This design was run with modified .lib files in place of the original ASAP7 PDK's. Gate delays, capacitances and power were changed (see the excerpt below), so these are not the results of the original ASAP7. The PDK's .lef, .gds and wire RC files are unchanged.

[src/rtl/axis_read_addr.sv]
// AXI read address stage: splits a word-length stream request into INCR
// bursts capped by BURST_MAX beats and by 4 KB address boundaries, and hands
// the word length to the downstream read data stage in the accept cycle.
module axis_read_addr #(
  parameter int unsigned CFG_DWIDTH     = 32,
  parameter int unsigned WIDTH_RATIO    = 2,
  parameter int unsigned AXI_ADDR_WIDTH = 32,
  parameter int unsigned AXI_DATA_WIDTH = 64,
  parameter int unsigned AXI_LEN_WIDTH  = 8,
  parameter int unsigned BURST_MAX      = 16
) (
  input  logic                      clk,
  input  logic                      rst,
  input  logic [CFG_DWIDTH-1:0]     cfg_address,
  input  logic [CFG_DWIDTH-1:0]     cfg_length,
  input  logic                      cfg_val,
  output logic                      cfg_rdy,
  output logic [CFG_DWIDTH-1:0]     len_length,
  output logic                      len_val,
  input  logic                      len_rdy,
  output logic [AXI_ADDR_WIDTH-1:0] axi_araddr,
  output logic [AXI_LEN_WIDTH-1:0]  axi_arlen,
  output logic [2:0]                axi_arsize,
  output logic [1:0]                axi_arburst,
  output logic                      axi_arvalid,
  input  logic                      axi_arready
);

  localparam int unsigned BPB        = AXI_DATA_WIDTH / 8;
  localparam int unsigned BPB_LOG2   = $clog2(BPB);
  localparam int unsigned RATIO_LOG2 = $clog2(WIDTH_RATIO);
  // One extra bit so the round-up of a maximal length cannot overflow.
  localparam int unsigned REM_W      = CFG_DWIDTH + 1;
  // Wide enough to hold 4096, the largest possible beats-to-boundary count.
  localparam int unsigned BURST_W    = 13;

  typedef enum logic [2:0] {
    S_IDLE  = 3'b001,
    S_SETUP = 3'b010,
    S_ADDR  = 3'b100
  } state_e;

  state_e                    state_q, state_d;
  logic [AXI_ADDR_WIDTH-1:0] addr_q, addr_d;
  logic [REM_W-1:0]          rem_q, rem_d;
  logic [BURST_W-1:0]        burst_q, burst_d;

  logic                      len_nz;
  logic                      accept;
  logic [BURST_W-1:0]        boundary;
  logic [REM_W-1:0]          cap;
  logic [REM_W-1:0]          rem_after;

  // Request handshake and zero-latency length pass-through.
  assign len_nz     = |cfg_length;
  assign cfg_rdy    = ~rst & (state_q == S_IDLE) & (~len_nz | len_rdy);
  assign len_val    = ~rst & cfg_val & (state_q == S_IDLE) & len_nz;
  assign len_length = cfg_length;
  assign accept     = cfg_val & cfg_rdy & len_nz;

  // AXI AR channel driven straight from registered state.
  assign axi_arvalid = (state_q == S_ADDR);
  assign axi_araddr  = addr_q;
  assign axi_arlen   = AXI_LEN_WIDTH'(burst_q - BURST_W'(1));
  assign axi_arsize  = 3'(BPB_LOG2);
  assign axi_arburst = 2'b01;

  // Beats left before the next 4 KB boundary, and the tighter of that and BURST_MAX.
  assign boundary  = (BURST_W'(4096) - BURST_W'(addr_q[11:0])) >> BPB_LOG2;
  assign cap       = (REM_W'(BURST_MAX) < REM_W'(boundary)) ? REM_W'(BURST_MAX)
                                                            : REM_W'(boundary);
  assign rem_after = rem_q - REM_W'(burst_q);

  // Next-state logic: accept, size the burst, then present it until accepted.
  always_comb begin
    state_d = state_q;
    addr_d  = addr_q;
    rem_d   = rem_q;
    burst_d = burst_q;
    unique case (state_q)
      S_IDLE: begin
        if (accept) begin
          addr_d  = AXI_ADDR_WIDTH'(cfg_address) & ~AXI_ADDR_WIDTH'(BPB - 1);
          rem_d   = (REM_W'(cfg_length) + REM_W'(WIDTH_RATIO - 1)) >> RATIO_LOG2;
          state_d = S_SETUP;
        end
      end
      S_SETUP: begin
        burst_d = (rem_q < cap) ? BURST_W'(rem_q) : BURST_W'(cap);
        state_d = S_ADDR;
      end
      S_ADDR: begin
        if (axi_arready) begin
          addr_d  = addr_q + (AXI_ADDR_WIDTH'(burst_q) << BPB_LOG2);
          rem_d   = rem_after;
          state_d = (rem_after != '0) ? S_SETUP : S_IDLE;
        end
      end
      default: state_d = S_IDLE;
    endcase
  end

  // State and counter registers with synchronous reset.
  always_ff @(posedge clk) begin
    if (rst) begin
      state_q <= S_IDLE;
      addr_q  <= '0;
      rem_q   <= '0;
      burst_q <= '0;
    end else begin
      state_q <= state_d;
      addr_q  <= addr_d;
      rem_q   <= rem_d;
      burst_q <= burst_d;
    end
  end

endmodule

[config.mk]
export PLATFORM = asap7
export DESIGN_NAME = axis_read_addr
export DESIGN_NICKNAME = d
export VERILOG_FILES = /design/src/rtl/axis_read_addr.sv
export SDC_FILE = /design/constraint.sdc
export NUM_CORES = 1
export LEC_CHECK = 0
export BUFFER_PORTS_ARGS = -buffer_cell BUFx2_ASAP7_75t_R
export CAP_MARGIN = 20
export CORE_MARGIN = 1
export CORE_UTILIZATION = 46
export CORNER = TC
export CTS_CLUSTER_SIZE = 16
export DETAILED_ROUTE_END_ITERATION = 6
export GPL_TIMING_DRIVEN = 0
export PLACE_DENSITY = 0.84
export SLEW_MARGIN = 20
export SYNTH_ARGS = -nofsm -noshare
export SYNTH_HDL_FRONTEND = slang
export SYNTH_SLANG_ARGS = --single-unit
export TC_NLDM_LIB_FILES = /design/modified/asap7sc7p5t_AO_RVT_TT_nldm_211120.lib /design/modified/asap7sc7p5t_INVBUF_RVT_TT_nldm_220122.lib /design/modified/asap7sc7p5t_OA_RVT_TT_nldm_211120.lib /design/modified/asap7sc7p5t_SIMPLE_RVT_TT_nldm_211120.lib /design/modified/asap7sc7p5t_SEQ_RVT_TT_nldm_220123.lib
[constraint.sdc]
# times in ps, capacitances in fF
create_clock -name clk -period 373 [get_ports clk]
set_input_delay 74.6 -clock clk [delete_from_list [all_inputs] [get_ports clk]]
set_output_delay 74.6 -clock clk [all_outputs]
set_load 0.5 [all_outputs]
[asap7_excerpts/config.mk]
# Excerpt of asap7/config.mk
# The design's config.mk overrides what is set with ?=.
export DONT_USE_CELLS          = *x1p*_ASAP7* *xp*_ASAP7*
export DONT_USE_CELLS          += SDF* ICG*
export IO_PLACER_H             ?= M4
export IO_PLACER_V             ?= M5
export MIN_ROUTING_LAYER       ?= M2
export MIN_CLK_ROUTING_LAYER   ?= M4
export MAX_ROUTING_LAYER       ?= M7
[asap7_excerpts/tech.lef]
# Excerpt of asap7/lef/asap7_tech_1x_201209.lef
LAYER M1
  TYPE ROUTING ;
  DIRECTION VERTICAL ;
  PITCH 0.036 ;
  WIDTH 0.018 ;
END M1
LAYER M2
  TYPE ROUTING ;
  DIRECTION HORIZONTAL ;
  WIDTH 0.018 ;
  PITCH 0.045 0.036 ;
END M2
LAYER M3
  TYPE ROUTING ;
  DIRECTION VERTICAL ;
  PITCH 0.036 ;
  WIDTH 0.018 ;
END M3
LAYER M4
  TYPE ROUTING ;
  DIRECTION HORIZONTAL ;
  PITCH 0.048 ;
  WIDTH 0.024 ;
END M4
LAYER M5
  TYPE ROUTING ;
  DIRECTION VERTICAL ;
  PITCH 0.048 ;
  WIDTH 0.024 ;
END M5
LAYER M6
  TYPE ROUTING ;
  DIRECTION HORIZONTAL ;
  PITCH 0.064 ;
  WIDTH 0.032 ;
END M6
LAYER M7
  TYPE ROUTING ;
  DIRECTION VERTICAL ;
  PITCH 0.064 ;
  WIDTH 0.032 ;
  TYPE ROUTING ;
  DIRECTION VERTICAL ;
END M7
# Excerpt of asap7/lef/asap7sc7p5t_28_R_1x_220121a.lef
SITE asap7sc7p5t
  CLASS CORE ;
  SIZE 0.054 BY 0.270 ;
END asap7sc7p5t
[asap7_excerpts/setRC.tcl]
# Excerpt of asap7/setRC.tcl
# kohm/um and fF/um, for estimates until the routed wires are extracted.
set_layer_rc -layer M2 -resistance 4.62311E-02 -capacitance 1.84542E-01
set_layer_rc -layer M3 -resistance 3.63251E-02 -capacitance 1.53955E-01
set_layer_rc -layer M4 -resistance 2.03083E-02 -capacitance 1.89434E-01
set_layer_rc -layer M5 -resistance 1.93005E-02 -capacitance 1.71593E-01
set_layer_rc -layer M6 -resistance 1.18619E-02 -capacitance 1.76146E-01
set_layer_rc -layer M7 -resistance 1.25311E-02 -capacitance 1.47030E-01
set_wire_rc -signal -resistance 3.23151E-02 -capacitance 1.73323E-01
set_wire_rc -clock -resistance 5.13971E-02 -capacitance 1.44549E-01
[asap7_excerpts/modified/cells.lib]
/* modified .lib: these are not the original PDK's values */
/* An excerpt, not the whole library; the values are the modified ones that the flow read. It holds,
   for a selection of cell families, the type with the most instances after synthesis (run 1). It
   also covers part of the worst setup path after layout (run 1). Delay tables are given for some
   arcs of that path, cut to the rows and columns near its slews and loads. Of an arc's conditions,
   only those that set its delay on the path are kept. The other tables are samples, cut to their
   first index points. Units and nominal conditions, the same in each file, are given once. Other
   cells, attributes and tables are omitted. */
/* /design/modified/asap7sc7p5t_AO_RVT_TT_nldm_211120.lib (modified) */
library (asap7sc7p5t_AO_RVT_TT_nldm_211120) {
  delay_model : table_lookup;
  capacitive_load_unit (1,ff);
  leakage_power_unit : "1pW";
  time_unit : "1ps";
  voltage_unit : "1V";
  nom_voltage : 0.7;
  lu_table_template (delay_template_7x7_x1) {
    variable_1 : input_net_transition;
    variable_2 : total_output_net_capacitance;
  }
  cell (AO21x1_ASAP7_75t_R) {
    area : 0.08748;
    leakage_power () {
      value : 184.426;
    }
    pin (Y) {
      direction : output;
      function : "(A1 * A2) + (B)";
      max_capacitance : 46.08;
    }
    pin (A1) {
      direction : input;
      capacitance : 0.539344;
    }
    pin (A2) {
      direction : input;
      capacitance : 0.552919;
    }
    pin (B) {
      direction : input;
      capacitance : 0.553615;
    }
  }
  cell (AOI221x1_ASAP7_75t_R) {
    area : 0.20412;
    pin (Y) {
      direction : output;
      function : "(!A1 * !B1 * !C) + (!A1 * !B2 * !C) + (!A2 * !B1 * !C) + (!A2 * !B2 * !C)";
      max_capacitance : 46.08;
      timing () {
        related_pin : "C";
        timing_sense : negative_unate;
        timing_type : combinational;
        when : "(A1 * !A2 * B1 * !B2)";
        cell_rise (delay_template_7x7_x1) {
          index_1 ("5, 10");
          index_2 ("0.72, 1.44, 2.88");
          values ( \
            "7.6533, 10.255, 15.3836", \
            "8.45552, 11.0749, 16.2135" \
          );
        }
      }
    }
    pin (A1) {
      direction : input;
      capacitance : 0.855809;
    }
    pin (A2) {
      direction : input;
      capacitance : 0.810398;
    }
    pin (B1) {
      direction : input;
      capacitance : 0.855501;
    }
    pin (B2) {
      direction : input;
      capacitance : 0.815872;
    }
    pin (C) {
      direction : input;
      capacitance : 0.843176;
    }
  }
}
/* /design/modified/asap7sc7p5t_INVBUF_RVT_TT_nldm_220122.lib (modified) */
library (asap7sc7p5t_INVBUF_RVT_TT_nldm_211120) {
  lu_table_template (delay_template_7x7_x1) {
    variable_1 : input_net_transition;
    variable_2 : total_output_net_capacitance;
  }
  power_lut_template (power_template_7x7_x1) {
    variable_1 : input_transition_time;
    variable_2 : total_output_net_capacitance;
  }
  cell (BUFx2_ASAP7_75t_R) {
    area : 0.0729;
    leakage_power () {
      value : 151.433;
    }
    pin (Y) {
      direction : output;
      function : "A";
      max_capacitance : 92.16;
      internal_power () {
        related_pin : "A";
        rise_power (power_template_7x7_x1) {
          index_1 ("5, 10");
          index_2 ("1.44, 2.88");
          values ( \
            "0.218979, 0.229451", \
            "0.214386, 0.223989" \
          );
        }
      }
    }
    pin (A) {
      direction : input;
      capacitance : 0.539622;
    }
  }
  cell (BUFx3_ASAP7_75t_R) {
    area : 0.08748;
    pin (Y) {
      direction : output;
      function : "A";
      max_capacitance : 92.16;
      timing () {
        related_pin : "A";
        timing_sense : positive_unate;
        timing_type : combinational;
        cell_fall (delay_template_7x7_x1) {
          index_1 ("5, 10, 20");
          index_2 ("1.44, 2.88");
          values ( \
            "17.1387, 19.4327", \
            "18.8829, 21.1834", \
            "22.6832, 24.9635" \
          );
        }
      }
    }
    pin (A) {
      direction : input;
      capacitance : 0.635886;
    }
  }
  cell (INVx1_ASAP7_75t_R) {
    area : 0.04374;
    leakage_power () {
      value : 97.2017;
    }
    pin (Y) {
      direction : output;
      function : "!A";
      max_capacitance : 46.08;
    }
    pin (A) {
      direction : input;
      capacitance : 0.638526;
    }
  }
  cell (INVx4_ASAP7_75t_R) {
    area : 0.08748;
    pin (Y) {
      direction : output;
      function : "!A";
      max_capacitance : 184.32;
      timing () {
        related_pin : "A";
        timing_sense : negative_unate;
        timing_type : combinational;
        cell_rise (delay_template_7x7_x1) {
          index_1 ("20, 40");
          index_2 ("5.76, 11.52, 23.04");
          values ( \
            "14.5011, 20.3336, 31.5256", \
            "19.6003, 27.1877, 38.8853" \
          );
        }
      }
    }
    pin (A) {
      direction : input;
      capacitance : 2.40654;
    }
  }
}
/* /design/modified/asap7sc7p5t_OA_RVT_TT_nldm_211120.lib (modified) */
library (asap7sc7p5t_OA_RVT_TT_nldm_211120) {
  lu_table_template (delay_template_7x7_x1) {
    variable_1 : input_net_transition;
    variable_2 : total_output_net_capacitance;
  }
  cell (OA211x2_ASAP7_75t_R) {
    area : 0.11664;
    leakage_power () {
      value : 191.72;
    }
    pin (Y) {
      direction : output;
      function : "(A1 * B * C) + (A2 * B * C)";
      max_capacitance : 92.16;
    }
    pin (A1) {
      direction : input;
      capacitance : 0.444164;
    }
    pin (A2) {
      direction : input;
      capacitance : 0.470386;
    }
    pin (B) {
      direction : input;
      capacitance : 0.358369;
    }
    pin (C) {
      direction : input;
      capacitance : 0.368053;
    }
  }
  cell (OAI21x1_ASAP7_75t_R) {
    area : 0.11664;
    pin (Y) {
      direction : output;
      function : "(!A1 * !A2) + (!B)";
      max_capacitance : 46.08;
      timing () {
        related_pin : "A2";
        timing_sense : negative_unate;
        timing_type : combinational;
        cell_rise (delay_template_7x7_x1) {
          index_1 ("5, 10, 20");
          index_2 ("0.72, 1.44");
          values ( \
            "9.81559, 12.5099", \
            "11.1064, 13.8082", \
            "13.4504, 16.3483" \
          );
        }
      }
    }
    pin (A1) {
      direction : input;
      capacitance : 1.01228;
    }
    pin (A2) {
      direction : input;
      capacitance : 0.866772;
    }
    pin (B) {
      direction : input;
      capacitance : 1.13813;
    }
  }
}
/* /design/modified/asap7sc7p5t_SIMPLE_RVT_TT_nldm_211120.lib (modified) */
library (asap7sc7p5t_SIMPLE_RVT_TT_nldm_211120) {
  lu_table_template (delay_template_7x7_x1) {
    variable_1 : input_net_transition;
    variable_2 : total_output_net_capacitance;
  }
  power_lut_template (power_template_7x7_x1) {
    variable_1 : input_transition_time;
    variable_2 : total_output_net_capacitance;
  }
  cell (AND2x2_ASAP7_75t_R) {
    area : 0.08748;
    pin (Y) {
      direction : output;
      function : "(A * B)";
      max_capacitance : 92.16;
      timing () {
        related_pin : "B";
        timing_sense : positive_unate;
        timing_type : combinational;
        cell_fall (delay_template_7x7_x1) {
          index_1 ("40, 80, 160");
          index_2 ("1.44, 2.88, 5.76");
          values ( \
            "24.9744, 27.5654, 31.8528", \
            "32.3446, 35.1048, 39.6399", \
            "42.6907, 45.7767, 50.6451" \
          );
        }
      }
    }
    pin (A) {
      direction : input;
      capacitance : 0.45916;
    }
    pin (B) {
      direction : input;
      capacitance : 0.500006;
    }
  }
  cell (AND3x1_ASAP7_75t_R) {
    area : 0.08748;
    leakage_power () {
      value : 104.79;
    }
    pin (Y) {
      direction : output;
      function : "(A * B * C)";
      max_capacitance : 46.08;
    }
    pin (A) {
      direction : input;
      capacitance : 0.560267;
    }
    pin (B) {
      direction : input;
      capacitance : 0.525364;
    }
    pin (C) {
      direction : input;
      capacitance : 0.524675;
    }
  }
  cell (FAx1_ASAP7_75t_R) {
    area : 0.20412;
    pin (CON) {
      direction : output;
      function : "(!A * !B) + (!A * !CI) + (!B * !CI)";
      max_capacitance : 46.08;
      timing () {
        related_pin : "B";
        timing_sense : negative_unate;
        timing_type : combinational;
        when : "(A * !CI)";
        cell_fall (delay_template_7x7_x1) {
          index_1 ("20, 40");
          index_2 ("1.44, 2.88, 5.76");
          values ( \
            "20.5647, 27.554, 41.2728", \
            "25.773, 32.8948, 46.7329" \
          );
        }
      }
    }
    pin (SN) {
      direction : output;
      function : "(A * B * !CI) + (A * !B * CI) + (!A * B * CI) + (!A * !B * !CI)";
      max_capacitance : 46.08;
    }
    pin (A) {
      direction : input;
      capacitance : 2.24716;
    }
    pin (B) {
      direction : input;
      capacitance : 2.45595;
    }
    pin (CI) {
      direction : input;
      capacitance : 1.83819;
    }
  }
  cell (MAJx2_ASAP7_75t_R) {
    area : 0.13122;
    leakage_power () {
      value : 239.902;
    }
    pin (Y) {
      direction : output;
      function : "(A * B) + (A * C) + (B * C)";
      max_capacitance : 92.16;
    }
    pin (A) {
      direction : input;
      capacitance : 0.73507;
    }
    pin (B) {
      direction : input;
      capacitance : 1.38708;
    }
    pin (C) {
      direction : input;
      capacitance : 1.17958;
    }
  }
  cell (NAND2x1_ASAP7_75t_R) {
    area : 0.08748;
    leakage_power () {
      value : 121.343;
    }
    pin (Y) {
      direction : output;
      function : "(!A) + (!B)";
      max_capacitance : 46.08;
      timing () {
        related_pin : "A";
        timing_sense : negative_unate;
        timing_type : combinational;
        cell_rise (delay_template_7x7_x1) {
          index_1 ("5, 10");
          index_2 ("0.72, 1.44");
          values ( \
            "7.57528, 9.73915", \
            "8.82752, 11.0624" \
          );
        }
      }
    }
    pin (A) {
      direction : input;
      capacitance : 0.930772;
    }
    pin (B) {
      direction : input;
      capacitance : 0.930911;
    }
  }
  cell (NOR2x1_ASAP7_75t_R) {
    area : 0.08748;
    leakage_power () {
      value : 115.709;
    }
    pin (Y) {
      direction : output;
      function : "(!A * !B)";
      max_capacitance : 46.08;
      timing () {
        related_pin : "A";
        timing_sense : negative_unate;
        timing_type : combinational;
        cell_rise (delay_template_7x7_x1) {
          index_1 ("5, 10");
          index_2 ("0.72, 1.44");
          values ( \
            "9.4011, 12.243", \
            "10.9242, 13.7885" \
          );
        }
      }
    }
    pin (A) {
      direction : input;
      capacitance : 1.05143;
    }
    pin (B) {
      direction : input;
      capacitance : 1.06804;
    }
  }
  cell (OR3x1_ASAP7_75t_R) {
    area : 0.08748;
    leakage_power () {
      value : 98.7865;
    }
    pin (Y) {
      direction : output;
      function : "(A) + (B) + (C)";
      max_capacitance : 46.08;
    }
    pin (A) {
      direction : input;
      capacitance : 0.556018;
    }
    pin (B) {
      direction : input;
      capacitance : 0.519878;
    }
    pin (C) {
      direction : input;
      capacitance : 0.520147;
    }
  }
  cell (OR5x1_ASAP7_75t_R) {
    area : 0.11664;
    pin (Y) {
      direction : output;
      function : "(A) + (B) + (C) + (D) + (E)";
      max_capacitance : 46.08;
      timing () {
        related_pin : "A";
        timing_sense : positive_unate;
        timing_type : combinational;
        cell_fall (delay_template_7x7_x1) {
          index_1 ("5, 10, 20");
          index_2 ("0.72, 1.44");
          values ( \
            "21.7162, 24.3983", \
            "22.1812, 24.8578", \
            "23.4031, 26.0835" \
          );
        }
      }
    }
    pin (A) {
      direction : input;
      capacitance : 0.485661;
    }
    pin (B) {
      direction : input;
      capacitance : 0.441487;
    }
    pin (C) {
      direction : input;
      capacitance : 0.439926;
    }
    pin (D) {
      direction : input;
      capacitance : 0.440518;
    }
    pin (E) {
      direction : input;
      capacitance : 0.475587;
    }
  }
  cell (TIEHIx1_ASAP7_75t_R) {
    area : 0.04374;
    leakage_power () {
      value : 0.982053;
    }
    pin (H) {
      direction : output;
      function : "1";
    }
  }
  cell (XNOR2x2_ASAP7_75t_R) {
    area : 0.16038;
    leakage_power () {
      value : 264.921;
    }
    pin (Y) {
      direction : output;
      function : "(A * B) + (!A * !B)";
      max_capacitance : 92.16;
      timing () {
        related_pin : "A";
        timing_sense : negative_unate;
        timing_type : combinational;
        when : "!B";
        cell_fall (delay_template_7x7_x1) {
          index_1 ("10, 20, 40");
          index_2 ("1.44, 2.88");
          values ( \
            "34.0158, 37.5015", \
            "36.9976, 40.4687", \
            "41.4723, 44.948" \
          );
        }
      }
      internal_power () {
        related_pin : "B";
        when : "!A";
        rise_power (power_template_7x7_x1) {
          index_1 ("5, 10, 20");
          index_2 ("1.44, 2.88, 5.76");
          values ( \
            "0.39665, 0.402998, 0.409237", \
            "0.393443, 0.399528, 0.405539", \
            "0.388721, 0.394806, 0.401158" \
          );
        }
      }
    }
    pin (A) {
      direction : input;
      capacitance : 1.08937;
    }
    pin (B) {
      direction : input;
      capacitance : 1.05319;
    }
  }
}
/* /design/modified/asap7sc7p5t_SEQ_RVT_TT_nldm_220123.lib (modified) */
library (asap7sc7p5t_SEQ_RVT_TT_nldm_220123) {
  lu_table_template (delay_template_7x7) {
    variable_1 : input_net_transition;
    variable_2 : total_output_net_capacitance;
  }
  power_lut_template (passive_power_template_7x1) {
    variable_1 : input_transition_time;
  }
  cell (DFFHQNx1_ASAP7_75t_R) {
    area : 0.2916;
    leakage_power () {
      value : 404.337;
    }
    pin (QN) {
      direction : output;
      function : "IQN";
      max_capacitance : 46.08;
      timing () {
        related_pin : "CLK";
        timing_sense : non_unate;
        timing_type : rising_edge;
        cell_fall (delay_template_7x7) {
          index_1 ("20, 40");
          index_2 ("0.72, 1.44");
          values ( \
            "40.3254, 44.5115", \
            "44.8354, 49.0151" \
          );
        }
      }
    }
    pin (CLK) {
      direction : input;
      capacitance : 0.427262;
      internal_power () {
        when : "(!D * !QN)";
        fall_power (passive_power_template_7x1) {
          index_1 ("5, 10, 20");
          values ( \
            "0.539407, 0.536181, 0.530636" \
          );
        }
      }
    }
    pin (D) {
      direction : input;
      capacitance : 0.50294;
    }
    ff (IQN,IQNN) {
      clocked_on : "CLK";
      next_state : "!D";
    }
  }
}
Results with the modified .lib:
# [After elaboration in Yosys (flattened, before gate mapping)]
# Index checks and enable logic that the tools add are counted.
[word_totals] regBits=81 latchBits=0 ram_bits=0 romBits=0 inputBits=69 n_memories=0
[op_classes] add_sub_neg=5 n_mul=0 n_div=0 magnitude_cmp=2 eq_ne=5 shifts=0 n_mux=12 n_bitwise=10 n_reduce_logical=5
[ops] operator="$mux W33" n=2
[ops] operator="$pmux W33 S2" n=1
[ops] operator="$mux W32" n=2
[ops] operator="$pmux W32 S2" n=1
[ops] operator="$add A32 B1 Y33 const B" n=1
[ops] operator="$lt A33 B10 Y1" n=1
[ops] operator="$reduce_bool A33 Y1" n=1
[ops] operator="$sub A33 B13 Y33" n=1
[ops] operator="$add A32 B16 Y32" n=1
[ops] operator="$reduce_or A32 Y1" n=1
[ops] operator="$mux W13" n=1
[ops] operator="$sub A13 B12 Y13 const A" n=1
[ops] operator="$lt A5 B10 Y1 const A" n=1
[ops] operator="$mux W10" n=1
[ops] operator="$pmux W3 S3" n=1
[ops] operator="$sub A8 B1 Y8 const B" n=1
[ops] operator="$and A1 B1 Y1" n=7
[ops] operator="$mux W3" n=2
[ops] operator="$eq A3 B1 Y1 const B" n=1
[ops] operator="$eq A3 B2 Y1 const B" n=1
[ops] operator="$eq A3 B3 Y1 const B" n=1
[ops] operator="$reduce_and A3 Y1" n=1
[ops] operator="$mux W2" n=1
[ops] operator="$ne A2 B1 Y1 const B" n=1
[ops] operator="5 further kinds" n=6

# [Longest topological paths before layout]
# Gate-level depths: netlist (run 1).
[logic_depth] ltp_word=8 mapped_depth=14 depth_no_buf=12

# [Worst setup path before layout (run 1)]
# Ideal clock, no wire load.
[synth_path] kind="register -> register" start="register burst_q[0]" end="register state_q[1]" setup_time_ps=3.9 arrival_time_ps=382.2 path_slack_ps=-13.1 path_stages_with_launch=15 period_less_slack_ps=386.1 cell_sequence="DFFHQNx1 -> BUFx3 -> INVx1 -> AND2x2 -> FAx1 -> AND2x2 -> AOI221x1 -> OA21x2 -> OA21x2 -> AND4x1 -> XNOR2x2 -> OR5x1 -> OA31x2 -> OA211x2 -> BUFx6f"
[synth_between] elab_chain_len=5
[synth_lines] item="start, declared" line_no="46" text="logic [BURST_W-1:0] burst_q, burst_d;"
[synth_lines] item="start signal, assigned" line_no="114" text="burst_q <= burst_d;"
[synth_lines] item="$sub A33 B13 Y33" line_no="72" text="assign rem_after = rem_q - REM_W'(burst_q);"
[synth_lines] item="$reduce_bool A33 Y1" line_no="96" text="state_d = (rem_after != '0) ? S_SETUP : S_IDLE;"
[synth_lines] item="$mux W2" line_no="96"
[synth_lines] item="$mux W3" line_no="93" text="if (axi_arready) begin"
[synth_lines] item="$pmux W3 S3" line_no="80" text="unique case (state_q)"
[synth_lines] item="end signal, assigned" line_no="111" text="state_q <= state_d;"
[synth_lines] item="end, declared" line_no="43" text="state_e state_q, state_d;"
# No other way between the ends. The select of a mux whose other input is x is not followed.
# A chain may end at the register's enable or synchronous reset.

# [Final worst setup path (run 1)]
[layout_path] start="register burst_q[1]" end="register state_q[0]"
# The elaborated chain is that of the path after synthesis.

# [The excerpt's cells in the synthesized netlist (run 1)]
[synth_cell_usage] cell_type="BUFx2" n=100 area_um2=7.290
[synth_cell_usage] cell_type="DFFHQNx1" n=70 area_um2=20.412
[synth_cell_usage] cell_type="INVx1" n=59 area_um2=2.581
[synth_cell_usage] cell_type="AO21x1" n=49 area_um2=4.287
[synth_cell_usage] cell_type="XNOR2x2" n=47 area_um2=7.538
[synth_cell_usage] cell_type="NAND2x1" n=47 area_um2=4.112
[synth_cell_usage] cell_type="AND3x1" n=43 area_um2=3.762
[synth_cell_usage] cell_type="AND2x2" n=42 area_um2=3.674
[synth_cell_usage] cell_type="OA211x2" n=39 area_um2=4.549
[synth_cell_usage] cell_type="OR3x1" n=32 area_um2=2.799
[synth_cell_usage] cell_type="NOR2x1" n=26 area_um2=2.274
[synth_cell_usage] cell_type="OAI21x1" n=16 area_um2=1.866
[synth_cell_usage] cell_type="OR5x1" n=9 area_um2=1.050
[synth_cell_usage] cell_type="BUFx3" n=6 area_um2=0.525
[synth_cell_usage] cell_type="MAJx2" n=5 area_um2=0.656
[synth_cell_usage] cell_type="FAx1" n=2 area_um2=0.408
[synth_cell_usage] cell_type="AOI221x1" n=1 area_um2=0.204
[synth_cell_usage] cell_type="INVx4" n=1 area_um2=0.087
[synth_cell_usage] cell_type="TIEHIx1" n=1 area_um2=0.044
[synth_cell_usage] cell_type="types not in the excerpt (25)" n=196 area_um2=24.144
[synth_cell_usage] cell_type="all cells" n=791 area_um2=92.262

# [Worst setup path after layout (run 1), arc by arc]
# Extracted parasitics: loads include the wires, and delays are computed at the effective capacitance, not at the whole load.
[layout_path_start] kind="register -> register" launch_clk_at_ps=65.6
[layout_arcs] cell_type="DFFHQNx1" pins="CLK -> QN" edges="rise -> fall" input_wire_delay_ps=0.0 in_slew_ps=21.6 fanout=1 output_load_fF=1.03 cell_delay_ps=42.5
[layout_arcs] cell_type="BUFx4f" pins="A -> Y" edges="fall -> fall" input_wire_delay_ps=0.0 in_slew_ps=16.9 fanout=9 output_load_fF=9.83 cell_delay_ps=28.5
[layout_arcs] cell_type="INVx4" pins="A -> Y" edges="fall -> rise" input_wire_delay_ps=1.7 in_slew_ps=24.1 fanout=4 output_load_fF=7.22 cell_delay_ps=16.7
[layout_arcs] cell_type="FAx1" pins="B -> CON" edges="rise -> fall" input_wire_delay_ps=1.1 in_slew_ps=22.0 fanout=3 output_load_fF=2.70 cell_delay_ps=27.0
[layout_arcs] cell_type="AND2x2" pins="B -> Y" edges="fall -> fall" input_wire_delay_ps=0.6 in_slew_ps=43.2 fanout=1 output_load_fF=0.94 cell_delay_ps=24.6
[layout_arcs] cell_type="AOI221x1" pins="C -> Y" edges="fall -> rise" input_wire_delay_ps=0.1 in_slew_ps=7.5 fanout=3 output_load_fF=1.95 cell_delay_ps=12.4
[layout_arcs] cell_type="OA21x2" pins="A2 -> Y" edges="rise -> rise" input_wire_delay_ps=0.1 in_slew_ps=22.5 fanout=5 output_load_fF=3.52 cell_delay_ps=29.1
[layout_arcs] cell_type="OA21x2" pins="A1 -> Y" edges="rise -> rise" input_wire_delay_ps=0.5 in_slew_ps=20.7 fanout=6 output_load_fF=5.04 cell_delay_ps=32.4
[layout_arcs] cell_type="AND4x1" pins="D -> Y" edges="rise -> rise" input_wire_delay_ps=1.0 in_slew_ps=27.4 fanout=1 output_load_fF=1.27 cell_delay_ps=29.3
[layout_arcs] cell_type="XNOR2x2" pins="A -> Y" edges="rise -> fall" input_wire_delay_ps=0.1 in_slew_ps=16.1 fanout=2 output_load_fF=1.80 cell_delay_ps=36.6
[layout_arcs] cell_type="OR5x1" pins="A -> Y" edges="fall -> fall" input_wire_delay_ps=0.2 in_slew_ps=12.9 fanout=1 output_load_fF=1.02 cell_delay_ps=23.6
[layout_arcs] cell_type="OA31x2" pins="A3 -> Y" edges="fall -> fall" input_wire_delay_ps=0.1 in_slew_ps=10.8 fanout=2 output_load_fF=1.28 cell_delay_ps=23.5
[layout_arcs] cell_type="BUFx3" pins="A -> Y" edges="fall -> fall" input_wire_delay_ps=0.1 in_slew_ps=12.0 fanout=1 output_load_fF=1.12 cell_delay_ps=19.1
[layout_arcs] cell_type="OAI21x1" pins="A2 -> Y" edges="fall -> rise" input_wire_delay_ps=0.1 in_slew_ps=7.6 fanout=1 output_load_fF=0.61 cell_delay_ps=10.1
[layout_path_end] arrival_time_ps=426.8 t_required_ps=428.5 path_slack_ps=1.7

Results with the modified .lib:
==> results.py, run 1 <==
metrics = {
    "power": {
        "combPwrFrac_pct": 50.0,
        "peakVddDrop_mv": 2.467,
        "share_seq_of_total_power_pct": 30.9,
        "clockPowerShare_pct": 19.1,
        "power.static_leakage_nw": 135.9,
        "cell_internal_pwr_w": 0.0005887,
        "power.switching_w": 0.0003309,
        "switching_share_of_power_pct": 35.98,
        "pwr_density_cell_mw_per_mm2": 8518,
    },
    "worst_setup_path": {
        "startpoint_type": "register",
        "worstSetupStartpoint": "burst_q[1]$_SDFFE_PP0P_",
        "worstPathArrival_ps": 427,
        "worst-r2r-cell-count": 13,
        "timing.rr.start": "burst_q[1]$_SDFFE_PP0P_",
        "crit_required_ps": 428,
        "timing.critical_path.to_type": "register",
        "path_max_fanout": 9,
        "timing.setup.critical_path_class": "reg -> reg",
    },
    "drt": {
        "detail_route.wl_per_cell_um": 2.339,
        "drc": 0,
        "first_pass_iters": 4,
        "wl_um": 2475,
        "ant_nets": 0,
        "total_via_count_in_the_routed_design": 8122,
        "drtIter0Drc": 183,
        "via_per_inst": 7.677,
    },
    "final_layout": {
        "layout_common_cells": "BUFx2 (235), DFFHQNx1 (70), INVx1 (58), AO21x1 (49)",
        "drive_gt1_share_pct": 49.06,
        "post_layout_nonfiller_instances": 1058,
        "layout.cells.most_common": "BUFx2",
        "antenna_diode_count": 0,
        "synthToLayoutAreaGrowth_pct": 17.02,
        "fin_nets": 1020,
    },
    "die": {
        "dieHeight_um": 16.16,
        "design.die.area_um2": 261.2,
        "row_count": 52,
        "fp.coreArea_um2": 197.9,
        "io_pins": 149,
        "initial_utilization_pct": 46.63,
        "fp.dieW_um": 16.16,
    },
    "global_route": {
        "grt_max_degree": 20,
        "overflow": 0,
        "grt_pass1_vias": 7301,
        "grt_usage_pct": 11.33,
        "wire_length_of_the_first_global_routing_pass_um": 3787,
    },
    "logic_synthesis": {
        "post_synth_num_cell_types": 44,
        "ys_async_sr_fraction_pct": 0,
        "post_synthesis_instance_area_um2": 92.26,
        "ys_seq_elements": 70,
        "synthFlopType": "DFFHQNx1",
        "synthesized_instance_count": 791,
        "ys_seq_area_share_pct": 22.12,
        "yosys_warnings": 1,
        "syn_avg_cell_area_um2": 0.1166,
    },
    "clocking": {
        "cts-htree-levels": 3,
        "cts_root_buf": "BUFx4",
        "hold_bufs_inserted_after_cts": 0,
        "clkTransAtPathRegs_ps": 23,
        "clock_path_buffers": 2,
        "cts.sinks": 70,
        "cts_tree": "done",
        "insertion_delay_ps": 67,
        "cts_buffers": 9,
    },
    "sta": {
        "post-route-period-util_pct": 99.55,
        "maxClockFrequency_mhz": 2693,
        "worst_slew_margin_rel_pct": 70.11,
        "clock-skew-final_ps": 3.933,
        "worstMarginPinSlew_ps": 95.64,
        "final-max-slew-violation-count": 0,
        "timing_hold_violations_final": 0,
        "timing.final.ws_setup_ps": 1.674,
        "final-setup-viol-count": 0,
        "rsz_0062_raised_after_global_routing": "true",
        "period_minus_slack_ps": 371.3,
    },
    "worst_hold_path": {
        "hold_path.startpoint": "cfg_address[12]",
        "hold_path_depth": 3,
        "hold_class": "in -> reg",
    },
    "placement": {
        "hpwlAfterDp_um": 1908,
        "port_buffers": 136,
        "placed_cells": 1037,
        "preCtsSetupSlack_ps": -26.78,
        "place.gp.congestion": 0.6407,
    },
    "flow_run": {
        "drv.max_cap_violation_count": 0,
    },
    "status": {
        "outcome": "finished, final reports clean",
    },
}
-- routing by layer --
layer | up-vias | wire (µm) | part of all wire [%] | GRT usage, %
M1 | 3028 | - | - | -
M4 | 85 | 365 | 15 | 3.003
M5 | 2 | 86 | 3.5 | 3.227
M2 | 4315 | 848 | 34 | 26.24
M6 | 0 | 1 | 0.040 | 0
M7 | - | 0 | 0 | 0
M3 | 692 | 1173 | 47 | 22.62
-- kinds of logic after synthesis --
| group | after synthesis | share of synthesized area (%) |
|---|---|---|
| flip-flops | 70 | 22.12 |
| AO/OA/AOI/OAI | 205 | 25.54 |
| other | 2 | 0.09482 |
| buffers and inverters | 172 | 12.09 |
| XOR/XNOR | 68 | 11.99 |
| adder cells (fa/ha/maj) | 7 | 1.154 |
| AND/OR/NAND/NOR | 267 | 27.01 |
-- Yosys cell counts (all sizes together) (2+ instances only) --
cell type  number  share of area (%)
OAI22           4               0.63
NAND3           4               0.70
OR5             9                1.1
AO32           10                1.3
NOR2           26                2.5
OR4            17                1.9
FA              2               0.44
OA211          39                4.9
AO22           11                1.6
OR2            11                1.0
AOI211         12                2.3
XNOR2          58                 10
AOI21          11                1.4
AND2           43                4.1
AOI22           4               0.63
INV            62                3.0
AND4           23                2.5
BUF           110                9.1
OAI21          16                2.0
XOR2           10                1.7
AND3           45                4.3
OR3            32                3.0
AO221           8                1.3
OA22            2               0.32
NAND2          47                4.5
MAJ             5               0.71
OA21           36                4.0
AND5            9                1.1
DFFHQN         70                 22
AO21           49                4.6
-- sequential cells by signal, summed over array words and instances, names as in the netlist --
register	flops
axi_araddr	29
burst_q	5
rem_q	33
state_q	3
-- through the flow --
step	area, µm²	utilization [%]	hold slack (ps)	setup TNS [ps]	power (W)
2_1_floorplan	92.63	-	44.52	0	0.0006296
3_3_place_gp	105.6	53.35	47.21	-318.8	0.0007293
3_5_place_dp	105.6	53.35	47.07	-351.7	0.0007339
4_1_cts	107.9	54.55	32.12	0	0.0009101
5_1_grt	108.0	54.56	29.00	-3.695	0.0009436
6_report	108.0	54.56	32.78	0	0.0009197
-- path summary, 6_finish.rpt --
path	slack (ps)	end
hold / removal	33	axi_araddr[12]$_SDFFE_PP0P_
hold reg to reg	48	axi_araddr[21]$_SDFFE_PP0P_
setup reg to reg	2	state_q[0]$_SDFFE_PP1P_
setup / recovery	2	state_q[0]$_SDFFE_PP1P_
-- power by group through the flow --
| stage | clock [W] | sequential [W] | combinational (W) |
|---|---|---|---|
| after global placement | 0 | 0.000292 | 0.000437 |
| after detailed placement | 0 | 0.000292 | 0.000442 |
| after CTS | 0.000174 | 0.000283 | 0.000452 |
| after global routing | 0.000183 | 0.000286 | 0.000475 |
| after floorplan | 0 | 0.000288 | 0.000342 |
| final | 0.000176 | 0.000284 | 0.000460 |
-- critical path, cell delays in order, from the launching register on --
cell,delay (ps)
DFFHQNx1,42
BUFx4f,29
INVx4,17
FAx1,27
AND2x2,25
AOI221x1,12
OA21x2,29
OA21x2,32
AND4x1,29
XNOR2x2,37
OR5x1,24
OA31x2,23
BUFx3,19
OAI21x1,10
-- area by class of cell --
class | count | area [µm²]
Tap cell | 104 | 3.033
Clock inverter | 3 | 0.1750
Tie cell | 8 | 0.3499
Inverter | 62 | 2.858
Multi-Input combinational cell | 547 | 60.78
Sequential cell | 70 | 20.41
Timing Repair Buffer | 144 | 10.61
Fill cell | 1059 | 89.91
Clock buffer | 13 | 1.560
Buffer | 107 | 8.179
-- timing repair --
action                     in CTS  in global routing
pin swaps                      11                  1
hold endpoints to repair        0                  0
gates resized for setup         6                  1
setup endpoints to repair       2                  4
setup buffers                   7                  1
gates cloned                    0                  0
Note: power is estimated with default switching activity, not from simulation.
==> run 2: changes to the inputs <==
- CORE_MARGIN: 1 -> 0.5
- CTS_BUF_LIST: unset -> BUFx4_ASAP7_75t_R BUFx8_ASAP7_75t_R
- clock period: 373 -> 340 ps (I/O delays scaled with it)
Results with the modified .lib:
==> run 2 against run 1 <==
The flow now finishes with violations (negative setup slack). Critical path depth is the same. Cell area grew 0.28%. Sequential share of layout area is essentially flat. Core utilization grew 0.15 points. First-iteration DRC count grew 7.7%. Wire length shrank 3.6%. Clock power shrank 7%. Register-to-register slack lost 17 ps. Worst hold slack lost 7.1 ps. Non-clock buffer count grew 5. Die area shrank 12%. Sequential cell count is the same. Highest routed layer unchanged.
==> results.py, run 2 (synthesized netlist as in run 1, its figures left out) <==
metrics = {
    "final_layout": {
        "fin_nets": 1025,
        "layout.cells.most_common": "BUFx2",
        "antenna_diode_count": 0,
        "largest_register_ff_count": 33,
        "drive_gt1_share_pct": 49.43,
        "largest_register": "rem_q",
        "synthToLayoutAreaGrowth_pct": 17.35,
        "finalCoreUtilization_pct": 54.72,
        "layout_common_cells": "BUFx2 (231), DFFHQNx1 (69), INVx1 (58), AO21x1 (49)",
    },
    "sta": {
        "worst_slew_margin_rel_pct": 78.03,
        "final-setup-viol-count": 2,
        "timing_hold_violations_final": 0,
        "final-max-slew-violation-count": 0,
        "timing.final.ws_setup_ps": -15.33,
        "rsz_0062_raised_after_global_routing": "true",
        "period_minus_slack_ps": 355.3,
        "setup_total_negative_slack_ps": -28.37,
        "post-route-period-util_pct": 104.5,
        "maxClockFrequency_mhz": 2814,
        "worstMarginPinSlew_ps": 70.31,
        "clock-skew-final_ps": 5.246,
    },
    "worst_hold_path": {
        "hold_class": "in -> reg",
        "hold_path.startpoint": "cfg_address[12]",
        "whs_endpoint": "axi_araddr[12]$_SDFFE_PP0P_",
        "hold_path_depth": 3,
    },
    "die": {
        "initial_utilization_pct": 46.63,
        "fp.coreArea_um2": 197.9,
        "io_pins": 149,
        "dieHeight_um": 15.16,
        "design.die.area_um2": 229.9,
        "row_count": 52,
        "fp.dieW_um": 15.16,
    },
    "worst_setup_path": {
        "crit_slowest_cell": "DFFHQNx1",
        "timing.critical_path.to_type": "register",
        "worstPathArrival_ps": 412,
        "timing.setup.critical_path_class": "reg -> reg",
        "timing.critical_path.mode_cell": "OA21x2",
        "timing.rr.start": "burst_q[0]$_SDFFE_PP0P_",
        "worstSetupStartpoint": "burst_q[0]$_SDFFE_PP0P_",
        "worst-r2r-cell-count": 13,
        "max_stage_delay_ps": 56,
        "startpoint_type": "register",
        "terminus_of_the_critical_flop_to_flop_path": "state_q[0]$_SDFFE_PP1P_",
        "worst_reg_to_reg_setup_slack_ps": -15,
        "path_max_fanout": 6,
        "worst_path_cell_trace": "INVx4 -> AND2x4 -> FAx1 -> AND2x2 -> AOI221x1 -> OA21x2 -> OA21x2 -> AND4x1 -> XNOR2x2 -> OR5x1 -> OA31x2 -> BUFx3 -> OAI21x1",
        "crit_required_ps": 397,
    },
    "drt": {
        "detail_route.wl_per_cell_um": 2.245,
        "first_pass_iters": 4,
        "drc": 0,
        "via_per_inst": 7.606,
        "drtIter0Drc": 197,
        "total_via_count_in_the_routed_design": 8085,
        "wl_um": 2386,
        "ant_nets": 0,
    },
    "global_route": {
        "grt_usage_pct": 12.49,
        "grt_pass1_vias": 7213,
        "overflow": 0,
        "grt_max_degree": 20,
        "wire_length_of_the_first_global_routing_pass_um": 3616,
    },
    "clocking": {
        "insertion_delay_ps": 68,
        "cts.sinks": 70,
        "clock_path_buffers": 2,
        "cts_root_buf": "BUFx4",
        "cts_buffers": 9,
        "cts_tree": "done",
        "cts-htree-levels": 3,
        "clkTransAtPathRegs_ps": 23,
        "hold_bufs_inserted_after_cts": 0,
    },
    "power": {
        "peakVddDrop_mv": 3.312,
        "pwr_density_cell_mw_per_mm2": 9032,
        "power.static_leakage_nw": 137.6,
    },
    "placement": {
        "hpwlAfterDp_um": 1796,
        "place.gp.congestion": 0.6422,
        "preCtsSetupSlack_ps": -54.40,
        "port_buffers": 136,
    },
    "flow_run": {
        "drv.max_cap_violation_count": 0,
    },
    "status": {
        "violated_checks": "negative setup slack",
        "outcome": "finished, violations left",
    },
}
-- run 2: per-stage QoR --
| stage | instance area, µm² | std cells | power [W] | hold WS (ps) |
|---|---|---|---|---|
| 3_5_place_dp | 105.6 | 1037 | 0.0008019 | 48.37 |
| 4_1_cts | 107.5 | 1057 | 0.0009618 | 25.51 |
| 2_1_floorplan | 92.69 | 797 | 0.0006911 | 44.52 |
| 3_3_place_gp | 105.6 | 1037 | 0.0007990 | 47.48 |
| 5_1_grt | 108.3 | 1063 | 0.001005 | 23.88 |
| 6_report | 108.3 | 1063 | 0.0009779 | 25.64 |
-- run 2: timing repair --
action | CTS | global route
resized for setup | 7 | 7
hold endpoints to repair | 0 | 0
pin swaps | 10 | 10
setup buffers | 6 | 9
endpoints found under the setup margin | 7 | 8
-- run 2: power by group --
group          internal (W)  total, W  switching, W  leakage (nW)
clock             0.0000718  0.000163     0.0000913          2.15
sequential         0.000277  0.000312     0.0000353          27.4
combinational      0.000266  0.000502      0.000237           108
total              0.000614  0.000978      0.000363           138
-- run 2: worst max path at each step --
stage	slack, ps	endpoint	cells past startpoint
after global placement	-53	rem_q[28]$_SDFFE_PP0P_	11
after global routing	-23	state_q[0]$_SDFFE_PP1P_	13
after detailed placement	-54	rem_q[28]$_SDFFE_PP0P_	11
after CTS	-23	state_q[0]$_SDFFE_PP1P_	14
after floorplan	-28	state_q[1]$_SDFFE_PP0P_	14
final	-15	state_q[0]$_SDFFE_PP1P_	13
-- run 2: area by class of cell --
cell class / count / area (µm²)
clock inverters: 6 / 0.4228
flip-flops and latches: 70 / 20.43
tie cells: 8 / 0.3499
multi-input cells: 547 / 60.73
fillers: 1035 / 89.61
well taps: 104 / 3.033
inverters: 62 / 2.887
repair buffers: 151 / 11.23
plain buffers: 105 / 8.179
clock buffers: 10 / 1.021
-- run 2: critical path: cells and delay by family, from the launching register on --
family	cells	cell delay, ps
fa+ha+maj	1	20
buf+inv	2	31
xor+xnor	1	36
simple gates	4	93
flops	1	56
compound gates	5	107
-- run 2: layer usage --
metal  GRT usage (%)  routed length [µm]  up-vias
M7                 0                   0        -
M6                 0                   1        0
M5             2.958                  63        2
M4             3.144                 345       96
M3             25.13                1143      738
M2             29.41                 832     4212
M1                 -                   -     3037
